File: src/rtl/sw_pkg.sv
// sw_pkg: definitions shared by the Smith-Waterman host driver.
// Holds the 2-bit base encoding, the score width and the driver FSM
// state type, so that the buffers, the interface and the top agree.
package sw_pkg;

    // 2-bit nucleotide codes as seen by the scoring core
    localparam logic [1:0] BASE_A = 2'd0;
    localparam logic [1:0] BASE_C = 2'd1;
    localparam logic [1:0] BASE_G = 2'd2;
    localparam logic [1:0] BASE_T = 2'd3;

    // Width of the core's max score and of the reported result
    localparam int SCORE_W = 12;

    // Result reported when the core never signals finish
    localparam logic [SCORE_W-1:0] SCORE_TIMEOUT = '1;

    typedef enum logic [1:0] {
        ST_IDLE   = 2'd0,
        ST_STREAM = 2'd1,
        ST_WAIT   = 2'd2,
        ST_DONE   = 2'd3
    } sw_state_t;

endpackage

File: src/rtl/sw_seq_driver_if.sv
// sw_seq_driver_if: link between the host driver and the scoring core.
//   sw_valid  : driver -> core, a base pair is present this cycle
//   sw_data_s : driver -> core, query base
//   sw_data_t : driver -> core, target base
//   sw_finish : core -> driver, alignment complete (one-cycle pulse)
//   sw_max    : core -> driver, best score, meaningful while sw_finish=1
// The driver uses the master modport, the core the slave modport.
interface sw_seq_driver_if;
    import sw_pkg::*;

    logic               sw_valid;
    logic [1:0]         sw_data_s;
    logic [1:0]         sw_data_t;
    logic               sw_finish;
    logic [SCORE_W-1:0] sw_max;

    modport master (
        output sw_valid,
        output sw_data_s,
        output sw_data_t,
        input  sw_finish,
        input  sw_max
    );

    modport slave (
        input  sw_valid,
        input  sw_data_s,
        input  sw_data_t,
        output sw_finish,
        output sw_max
    );

endinterface

File: src/rtl/sw_seq_buf.sv
// sw_seq_buf: small register file holding one sequence of 2-bit bases.
// One host write port and one asynchronous read port driven by the
// stream counter. Addresses at or beyond DEPTH are treated as outside
// the sequence: writes there are dropped and reads return BASE_A (0),
// which gives the zero padding of a shorter query for free.
//   clk, reset_n : clock and asynchronous active-low reset (clears all)
//   wr_en        : write strobe (already qualified by the caller)
//   wr_addr      : write base index
//   wr_data      : base code to store
//   rd_addr      : read base index
//   rd_data      : base at rd_addr, or 0 when out of range
module sw_seq_buf
    import sw_pkg::*;
#(
    parameter int DEPTH  = 16,
    parameter int ADDR_W = 6
) (
    input  logic              clk,
    input  logic              reset_n,
    input  logic              wr_en,
    input  logic [ADDR_W-1:0] wr_addr,
    input  logic [1:0]        wr_data,
    input  logic [ADDR_W-1:0] rd_addr,
    output logic [1:0]        rd_data
);

    localparam int IDX_W = (DEPTH > 1) ? $clog2(DEPTH) : 1;
    localparam int SLOTS = 1 << IDX_W;
    // Depth widened by one bit so DEPTH == 2**ADDR_W still compares correctly
    localparam logic [ADDR_W:0] DEPTH_L = (ADDR_W+1)'(DEPTH);

    logic [1:0] mem [SLOTS];
    logic       wr_hit;
    logic       rd_hit;

    assign wr_hit = wr_en && ({1'b0, wr_addr} < DEPTH_L);
    assign rd_hit = ({1'b0, rd_addr} < DEPTH_L);

    // Storage: cleared on reset, written only for in-range addresses
    always_ff @(posedge clk or negedge reset_n) begin
        if (!reset_n) begin
            for (int i = 0; i < SLOTS; i++) begin
                mem[i] <= BASE_A;
            end
        end else if (wr_hit) begin
            mem[wr_addr[IDX_W-1:0]] <= wr_data;
        end
    end

    assign rd_data = rd_hit ? mem[rd_addr[IDX_W-1:0]] : BASE_A;

endmodule

File: src/rtl/sw_seq_driver.sv
// sw_seq_driver: host-side driver for the Smith-Waterman scoring core.
// The host loads a query S and a target T into internal buffers, then
// pulses start. The driver streams LEN_T base pairs to the core (query
// zero-padded past LEN_S), waits for the core's finish pulse, captures
// the max score and reports it with a one-cycle done. If finish does not
// arrive within TIMEOUT cycles the result is all ones and timeout_err
// is raised.
// Ports:
//   clk, reset_n   : clock, asynchronous active-low reset
//   wr_en/wr_sel   : host buffer write strobe, 0 = S buffer, 1 = T buffer
//   wr_addr/wr_data: base index and base code for the write
//   start          : request an alignment (honoured in IDLE or DONE)
//   busy           : run in progress
//   done           : one-cycle pulse, result valid
//   result         : captured score, held until the next done
//   timeout_err    : the last run ended without a finish from the core
//   core           : stream/result link to the scoring core (master side)
module sw_seq_driver
    import sw_pkg::*;
#(
    parameter int LEN_S   = 16,
    parameter int LEN_T   = 48,
    parameter int ADDR_W  = 6,
    parameter int TIMEOUT = 4096
) (
    input  logic               clk,
    input  logic               reset_n,
    input  logic               wr_en,
    input  logic               wr_sel,
    input  logic [ADDR_W-1:0]  wr_addr,
    input  logic [1:0]         wr_data,
    input  logic               start,
    output logic               busy,
    output logic               done,
    output logic [SCORE_W-1:0] result,
    output logic               timeout_err,
    sw_seq_driver_if.master    core
);

    localparam int WAIT_W = $clog2(TIMEOUT);
    localparam logic [ADDR_W-1:0] LAST_K    = ADDR_W'(LEN_T - 1);
    localparam logic [WAIT_W-1:0] WAIT_LAST = WAIT_W'(TIMEOUT - 1);

    sw_state_t          state_q, state_d;
    logic [ADDR_W-1:0]  k_q, k_d;
    logic [WAIT_W-1:0]  wait_q, wait_d;
    logic               busy_d;
    logic               done_d;
    logic [SCORE_W-1:0] result_d;
    logic               terr_d;
    logic               valid_q, valid_d;
    logic [1:0]         data_s_q, data_s_d;
    logic [1:0]         data_t_q, data_t_d;

    logic               host_wr_ok;
    logic [ADDR_W-1:0]  rd_idx;
    logic [1:0]         rd_s;
    logic [1:0]         rd_t;

    // Buffers are frozen for the whole run
    assign host_wr_ok = wr_en && ((state_q == ST_IDLE) || (state_q == ST_DONE));

    // Outputs are registered, so the buffers are read one base ahead:
    // base 0 when a start is being accepted, base k+1 while streaming base k.
    assign rd_idx = (state_q == ST_STREAM) ? (k_q + ADDR_W'(1)) : '0;

    sw_seq_buf #(
        .DEPTH  (LEN_S),
        .ADDR_W (ADDR_W)
    ) u_buf_s (
        .clk     (clk),
        .reset_n (reset_n),
        .wr_en   (host_wr_ok && !wr_sel),
        .wr_addr (wr_addr),
        .wr_data (wr_data),
        .rd_addr (rd_idx),
        .rd_data (rd_s)
    );

    sw_seq_buf #(
        .DEPTH  (LEN_T),
        .ADDR_W (ADDR_W)
    ) u_buf_t (
        .clk     (clk),
        .reset_n (reset_n),
        .wr_en   (host_wr_ok && wr_sel),
        .wr_addr (wr_addr),
        .wr_data (wr_data),
        .rd_addr (rd_idx),
        .rd_data (rd_t)
    );

    // Next-state and next-output logic; the stream data returns to 0
    // whenever sw_valid is low.
    always_comb begin
        state_d  = state_q;
        k_d      = k_q;
        wait_d   = wait_q;
        busy_d   = busy;
        done_d   = 1'b0;
        result_d = result;
        terr_d   = timeout_err;
        valid_d  = 1'b0;
        data_s_d = BASE_A;
        data_t_d = BASE_A;

        case (state_q)
            ST_IDLE, ST_DONE: begin
                busy_d  = 1'b0;
                state_d = ST_IDLE;
                if (start) begin
                    state_d  = ST_STREAM;
                    k_d      = '0;
                    busy_d   = 1'b1;
                    terr_d   = 1'b0;
                    valid_d  = 1'b1;
                    data_s_d = rd_s;
                    data_t_d = rd_t;
                end
            end

            ST_STREAM: begin
                if (k_q == LAST_K) begin
                    state_d = ST_WAIT;
                    wait_d  = '0;
                end else begin
                    k_d      = k_q + ADDR_W'(1);
                    valid_d  = 1'b1;
                    data_s_d = rd_s;
                    data_t_d = rd_t;
                end
            end

            ST_WAIT: begin
                // A finish in the timeout cycle still counts as a real result
                if (core.sw_finish) begin
                    state_d  = ST_DONE;
                    result_d = core.sw_max;
                    done_d   = 1'b1;
                    busy_d   = 1'b0;
                end else if (wait_q == WAIT_LAST) begin
                    state_d  = ST_DONE;
                    result_d = SCORE_TIMEOUT;
                    terr_d   = 1'b1;
                    done_d   = 1'b1;
                    busy_d   = 1'b0;
                end else if (wait_q != '1) begin
                    wait_d = wait_q + WAIT_W'(1);
                end
            end

            default: begin
                state_d = ST_IDLE;
                busy_d  = 1'b0;
            end
        endcase
    end

    // State and output registers; reset aborts any run immediately
    always_ff @(posedge clk or negedge reset_n) begin
        if (!reset_n) begin
            state_q     <= ST_IDLE;
            k_q         <= '0;
            wait_q      <= '0;
            busy        <= 1'b0;
            done        <= 1'b0;
            result      <= '0;
            timeout_err <= 1'b0;
            valid_q     <= 1'b0;
            data_s_q    <= BASE_A;
            data_t_q    <= BASE_A;
        end else begin
            state_q     <= state_d;
            k_q         <= k_d;
            wait_q      <= wait_d;
            busy        <= busy_d;
            done        <= done_d;
            result      <= result_d;
            timeout_err <= terr_d;
            valid_q     <= valid_d;
            data_s_q    <= data_s_d;
            data_t_q    <= data_t_d;
        end
    end

    assign core.sw_valid  = valid_q;
    assign core.sw_data_s = data_s_q;
    assign core.sw_data_t = data_t_q;

endmodule

File: src/flat_wrapper.sv
// flat-port wrapper written by rule: the top's interface ports become plain ports
module sw_seq_driver_flat import sw_pkg::*;
#(
    parameter int LEN_S   = 16,
    parameter int LEN_T   = 48,
    parameter int ADDR_W  = 6,
    parameter int TIMEOUT = 4096
)
  (clk, reset_n, wr_en, wr_sel, wr_addr, wr_data, start, busy, done, result, timeout_err, core_sw_valid, core_sw_data_s, core_sw_data_t, core_sw_finish, core_sw_max);
  sw_seq_driver_if core_i ();
  input  logic clk;
  input  logic reset_n;
  input  logic wr_en;
  input  logic wr_sel;
  input  logic [ADDR_W-1:0] wr_addr;
  input  logic [1:0] wr_data;
  input  logic start;
  output logic busy;
  output logic done;
  output logic [SCORE_W-1:0] result;
  output logic timeout_err;
  output wire logic [$bits(core_i.sw_valid)-1:0] core_sw_valid;
  output wire logic [$bits(core_i.sw_data_s)-1:0] core_sw_data_s;
  output wire logic [$bits(core_i.sw_data_t)-1:0] core_sw_data_t;
  input wire logic [$bits(core_i.sw_finish)-1:0] core_sw_finish;
  input wire logic [$bits(core_i.sw_max)-1:0] core_sw_max;
  assign core_sw_valid = core_i.sw_valid;
  assign core_sw_data_s = core_i.sw_data_s;
  assign core_sw_data_t = core_i.sw_data_t;
  assign core_i.sw_finish = core_sw_finish;
  assign core_i.sw_max = core_sw_max;
  sw_seq_driver #(.LEN_S(LEN_S), .LEN_T(LEN_T), .ADDR_W(ADDR_W), .TIMEOUT(TIMEOUT)) u_core (.clk(clk), .reset_n(reset_n), .wr_en(wr_en), .wr_sel(wr_sel), .wr_addr(wr_addr), .wr_data(wr_data), .start(start), .busy(busy), .done(done), .result(result), .timeout_err(timeout_err), .core(core_i));
endmodule
File: config.mk
export PLATFORM = ihp-sg13g2
export DESIGN_NAME = sw_seq_driver_flat
export DESIGN_NICKNAME = d
export VERILOG_FILES = /design/src/rtl/sw_pkg.sv /design/src/rtl/sw_seq_driver_if.sv /design/src/rtl/sw_seq_buf.sv /design/src/rtl/sw_seq_driver.sv /design/src/flat_wrapper.sv
export SDC_FILE = /design/constraint.sdc
export NUM_CORES = 1
export LEC_CHECK = 0
export BUFFER_PORTS_ARGS = -buffer_cell sg13g2_buf_2
export CORE_MARGIN = 20
export CORE_UTILIZATION = 35
export DETAILED_ROUTE_END_ITERATION = 10
export HOLD_SLACK_MARGIN = 0.02
export PLACE_DENSITY = 0.59
export RECOVER_POWER = 50
export SLEW_MARGIN = 30
export SYNTH_ARGS = -nofsm -noshare
export SYNTH_HDL_FRONTEND = slang
export SYNTH_HIERARCHICAL = 1
export SYNTH_SLANG_ARGS = --single-unit
File: constraint.sdc
create_clock -name clk -period 1.6 [get_ports clk]
set_clock_uncertainty 0.05 [all_clocks]
set_input_delay 0.24 -clock clk [delete_from_list [all_inputs] [get_ports clk]]
set_output_delay 0.24 -clock clk [all_outputs]
set_load 0.03 [all_outputs]
==> results of run 1 <==
## kinds of logic (layout without fill, tap and decap cells)
family | count (synthesis) | in the layout | synth area share (%)
XOR/XNOR | 4 | 4 | 0.378
buffers and inverters | 76 | 281 | 4.51
AND/OR/NAND/NOR | 238 | 238 | 14.3
flip-flops | 168 | 168 | 53.6
multiplexers | 161 | 161 | 22.9
AO/OA/AOI/OAI | 59 | 59 | 4.28
## report_power, final
part	total (mW)	internal, mW	switching, mW
Clock	4.33	2.98	1.35
Sequential	6.20	6.05	0.154
Combinational	4.55	2.82	1.72
Total	15.1	11.9	3.22
## cells in the mapped netlist
cell / number
buf_4: 7
o21ai_1: 19
xnor2_1: 2
nand2_1: 19
nand2b_1: 29
buf_8: 8
and4_1: 4
and2_1: 8
nor2_2: 1
buf_1: 20
a22oi_1: 6
nand2b_2: 1
a21oi_1: 11
a21oi_2: 9
nor4_1: 3
mux4_1: 30
nand4_1: 26
a21o_1: 8
and4_2: 1
inv_1: 32
nor3_1: 6
or4_1: 1
buf_2: 8
nor2_1: 73
inv_4: 1
nor3_2: 3
nor2b_2: 5
mux2_1: 129
or3_1: 3
xor2_1: 2
nand2_2: 6
a221oi_1: 6
nand3b_1: 4
dfrbpq_1: 168
and3_1: 2
nor2b_1: 6
or2_1: 3
nand3_1: 32
nor4_2: 2
mux2_2: 2
## cell usage in the layout (no fill, tap or decap), types with 3 or more instances in the layout
cell type      count
dfrbpq_1         168
buf_8             44
buf_4             11
buf_1             95
buf_2             58
dlygate4sd3_1     13
a221oi_1           6
nand3_1           32
nand3b_1           4
nand2b_1          28
a22oi_1            6
nor2_1            41
nand4_1           26
nor3_2             4
inv_1             40
a21o_1             8
nor2_2            33
buf_16            19
and2_1             7
nor2b_1            6
mux2_1           129
a21oi_1           11
a21oi_2            9
and4_1             4
nor4_1             3
nor2b_2            5
nand2_1           19
mux4_1            30
nor3_1             5
nand2_2            6
or3_1              3
o21ai_1           19
## critical path: cells and delay by family, from the launching register on
kind | cells | cell delay, ns
compound gates | 3 | 0.51
simple gates | 4 | 0.35
buf+inv | 3 | 0.30
flops | 1 | 0.17
mux | 1 | 0.14
## state kept, by name (all words and copies together) (netlist names)
register	count
u_core/u_buf_t/mem	96
u_core/wait_q	12
u_core/core.sw_valid	1
u_core/done	1
u_core/result	12
u_core/k_q	6
u_core/core.sw_data_s	2
u_core/timeout_err	1
u_core/busy	1
u_core/u_buf_s/mem	32
u_core/state_q	2
u_core/core.sw_data_t	2
## what timing repair did
item | in CTS | in global routing
setup buffers | 10 | 8
pin swaps | 10 | 17
gates resized for setup | 21 | 30
endpoints found under the setup margin | 45 | 92
endpoints found under the hold margin | 13 | 0
hold buffers | 13 | 0
## worst max path at each step
stage                                    end  slack [ns]  cells past startpoint
floorplan           u_core/core.sw_data_t[0]        0.03                      9
global placement    u_core/core.sw_data_t[1]       -0.14                      9
detailed placement  u_core/core.sw_data_t[1]       -0.16                      9
CTS                 u_core/core.sw_data_t[0]       -0.02                     10
global route        u_core/core.sw_data_t[1]       -0.12                     10
finish              u_core/core.sw_data_t[0]       -0.03                     11
## layout make-up
cell class              instances  area share [%]
flip-flops and latches        168            44.5
repair buffers                191            10.7
clock buffers                  49            8.13
inverters                      33            1.00
multi-input cells             462            35.5
clock inverters                 8           0.235
## metal layers
metal	GRT usage, %	wire, um	vias to the layer above
Metal3	10.9	14000	61
Metal2	14.0	14100	2765
Metal4	0	371	0
Metal1	-	-	3098
Metal5	0	0	-
## metrics by stage
step / total power [mW] / hold slack [ns] / instance area (um2)
finish: 15.1 / 0.0873 / 18500
global route: 15.6 / 0.0959 / 18500
CTS: 14.9 / 0.0759 / 18300
detailed placement: 10.3 / 0.231 / 16400
global placement: 10.3 / 0.228 / 16400
floorplan: 9.21 / 0.242 / 15400
==> results_dict.tcl, run 1 <==
set metrics [dict create \
    status "finished with violations" \
    violations "max-fanout violations, negative setup slack" \
    relSlewSlack_pct 80.5 \
    critPathCaptureType "flip-flop" \
    nets 931 \
    yosysUniqueCellTypes 40 \
    dp_hpwl_mm 20.7 \
    fmax_mhz 613 \
    io_buffers 45 \
    min-delay-start "wr_data[0]" \
    antenna_left 0 \
    dp_worst_setup_slack_ns -0.161 \
    drive_gt1_share_pct 22.0 \
    worst_slack_ns -0.0313 \
    worstReg2RegEnd "u_core/core.sw_data_t[0]" \
    final-seq-area_um2 8230 \
    start_util_pct 35.9 \
    drv_slew 0 \
    grt_pass1_vias 6383 \
    die_w_um 249 \
    reg2reg_slack_ns -0.03 \
    rr_startpoint "u_core/state_q[1]" \
    rsz0062_at_grt "yes" \
    synth_area_leaders "dfrbpq_1 54%, mux2_1 15%, mux4_1 7.4%" \
    synth_area_um2 15400 \
    die_area_um2 62200 \
    pwr_density_cell_nw_per_um2 815 \
    max_cap_viol_count 0 \
    ys_seq_area_share_pct 53.6 \
    slowest_stage "a221oi_1" \
    pin_count 46 \
    drt_iter0_drc 206 \
    post-route-period-util_pct 102 \
    synth_seq_cells 168 \
    synth.avg_cell_area_um2 21.8 \
    drt_pass1_iterations 4 \
    die_height_um 249 \
    routed_via_density 6.50 \
    vias 5924 \
    reg2reg_depth 11 \
    holdPathStages 2 \
    taps 0 \
    start_kind "flip-flop" \
    htreeDepth 5 \
    track_usage_pct 6.16 \
    path_class "reg2reg" \
    hold_viol 0 \
    cp_max_fo 5 \
    yosys.area.top_type_share_pct 53.6 \
    synth_cells 706 \
    grt_pass1_wl_mm 43.8 \
    finalCriticalPeriod_ns 1.63 \
    clk_pin_slew_ns 0.03 \
    tightest_slew_ns 0.490 \
    cts_tree "built" \
    slowest_delay_ns 0.26 \
    antenna_found_initial 0 \
    cts_buffers 49 \
    stdcell_count 911 \
    cts.path.max_buffers 3 \
    core_um2 42700 \
    ir_worst_vdd_mv 10.2 \
    grt_overflow 0 \
    grt_max_degree 17 \
    clockRootBuffer "buf_8" \
    yosysWarnings 6 \
    fillers 2441 \
    drcViolationCount 0 \
    drt_wl_total_mm 28.4 \
    synth_fp_nets 732 \
    dp_cells 824 \
    hp-class "in2reg" \
    startpoint "u_core/state_q[1]" \
    clock_latency_ns 0.39 \
    area_delta_synth_final_pct 20.5 \
    cts.sinks 168 \
    wl_per_cell_um 31.2 \
    crit_path_frequent_cell "buf_2" \
    place_congestion 0.473 \
    fanout_violations 1 \
    insertedDiodeCount 0 \
    yosys.area.top_type "dfrbpq_1" \
    timing.setup.tns_ns -0.0313 \
    post-route-util_pct 43.3 \
    min_to "u_core/u_buf_s/mem[10]" \
    multi_input_area_um2 6570 \
    cp_data_arrival_time_ns 1.85 \
    rows 54 \
    cp_cell_sequence "nand2b_2, buf_2, nor2_2, buf_8, buf_2, mux4_1, nand2b_1, o21ai_1, a221oi_1, a21o_1, and2_1" \
    power.leakage_nw 1650 \
    setup_viol 1 \
    crit_required_ns 1.82 \
]
Power figures use the tool's default switching activity.
==> run 2, diff against run 1 <==
- ABC_CLOCK_PERIOD_IN_PS: unset -> 1600
- REMOVE_ABC_BUFFERS: unset -> 1
==> run 2 against run 1 <==
  * The run ends with max-fanout violations unresolved
  * Sequential power hardly changed
  * Hold slack lost 0.023 ns
  * Critical path depth grew 1
  * Register-to-register slack improved by 0.07 ns
  * Routed wire length shrank 2.5%
  * Cell area fell by 1.0%
  * Critical path type unchanged
  * Largest power group unchanged
==> results_dict.tcl, run 2 (synthesized netlist as in run 1, its figures left out) <==
set metrics [dict create \
    cp_max_fo 4 \
    drt_iter0_drc 210 \
    violations "max-fanout violations" \
    post-route-period-util_pct 97.5 \
    grt_max_degree 17 \
    drt_pass1_iterations 4 \
    insertedDiodeCount 0 \
    track_usage_pct 6.00 \
    cp_data_arrival_time_ns 1.76 \
    dp_worst_setup_slack_ns -0.103 \
    total_power_mw 14.6 \
    core_um2 42700 \
    reg2reg_slack_ns 0.04 \
    critPathCaptureType "flip-flop" \
    rows 54 \
    grt_pass1_wl_mm 42.9 \
    worst_slack_ns 0.0405 \
    pin_count 46 \
    clock_latency_ns 0.37 \
    drcViolationCount 0 \
    die_w_um 249 \
    hp-class "in2reg" \
    fillers 2459 \
    ir_worst_vdd_mv 13.9 \
    dp_hpwl_mm 20.7 \
    rsz0062_at_grt "yes" \
    routed_via_density 6.47 \
    power.leakage_nw 1650 \
    pwr_density_cell_nw_per_um2 798 \
    cts.path.max_buffers 3 \
    path_class "reg2reg" \
    area_delta_synth_final_pct 19.3 \
    htreeDepth 5 \
    taps 0 \
    vias 5849 \
    cts.sinks 168 \
    fanout_violations 1 \
    finalCriticalPeriod_ns 1.56 \
    place_congestion 0.472 \
    antenna_left 0 \
    mostFrequentLayoutCells "165 x dfrbpq_1, 129 x mux2_1, 96 x buf_1, 56 x buf_2, 50 x nor2_1" \
    timing.setup.tns_ns 0 \
    clockRootBuffer "buf_8" \
    drive_gt1_share_pct 20.6 \
    start_util_pct 35.9 \
    start_kind "flip-flop" \
    io_buffers 45 \
    tightest_slew_ns 0.482 \
    cts_buffers 49 \
    hold_viol 0 \
    top_register "u_core/u_buf_t/mem" \
    crit_required_ns 1.81 \
    hold_slack_ns 0.0644 \
    grt_pass1_vias 6357 \
    clk_pin_slew_ns 0.03 \
    post-route-util_pct 42.9 \
    drt_wl_total_mm 27.7 \
    cts_tree "built" \
    final_common_cell "dfrbpq_1" \
    reg.largest.list "u_core/u_buf_t/mem: 96 flops, u_core/u_buf_s/mem: 32 flops" \
    fmax_mhz 641 \
    die_height_um 249 \
    setup_viol 0 \
    die_area_um2 62200 \
    nets 924 \
    antenna_found_initial 0 \
    grt_overflow 0 \
    wl_per_cell_um 30.6 \
    drv_slew 0 \
    status "finished with violations" \
    largest_register_ff_count 96 \
    relSlewSlack_pct 80.8 \
    max_cap_viol_count 0 \
]
[run 2: area by class of cell]
type / count / area [um2] / share of cell area [%]
multi-input combinational: 462 / 6540 / 35.7
inverter: 33 / 185 / 1.01
clock inverter: 8 / 43.5 / 0.238
clock buffer: 49 / 1500 / 8.21
sequential: 168 / 8240 / 45.0
timing repair buffer: 184 / 1810 / 9.89
[run 2: worst paths after layout]
path	startpoint	to	cells past startpoint
worst max-delay path	u_core/state_q[1]	u_core/u_buf_t/mem[120]	12
worst min-delay path	start	u_core/state_q[0]	3
worst max register to register	u_core/state_q[1]	u_core/u_buf_t/mem[120]	12
worst min register to register	u_core/timeout_err	u_core/timeout_err	2
max in group asynchronous	reset_n	u_core/busy	3
min in group asynchronous	reset_n	u_core/u_buf_t/mem[97]	2
[run 2: timing repair]
item,in CTS,in global routing
endpoints found under the hold margin,12,0
pin swaps,1,10
setup buffers,0,4
hold buffers,12,0
setup endpoints to repair,8,62
gates resized for setup,6,32
cloned,0,0
[run 2: power breakdown]
group	internal [mW]	switching, mW
sequential	6.06	0.166
clock	2.98	1.37
combinational	2.47	1.58
total	11.5	3.11
[run 2: layer usage]
metal	global-route usage, %	up-vias	wire length [um]	share of wire (%)
Metal3	10.7	37	13700	50
Metal2	13.5	2719	13800	50
Metal1	-	3093	-	-
Metal4	0	0	121	0.44
Metal5	0	-	0	0
[run 2: per-stage QoR]
stage                     instance area (um2)  cells
after floorplan                         14800    663
after CTS                               18200    900
after global placement                  16400    831
after global routing                    18300    904
after detailed placement                16400    831
final                                   18300    904
[run 2: critical path: stages (launching register included)]
cell	delay, ns
dfrbpq_2	0.18
buf_2	0.07
nand2b_1	0.05
nand3_1	0.10
buf_4	0.11
nor2_2	0.07
buf_2	0.09
nor2b_2	0.11
nor2b_2	0.14
nand2_2	0.12
buf_1	0.10
nor2_2	0.08
mux2_1	0.17
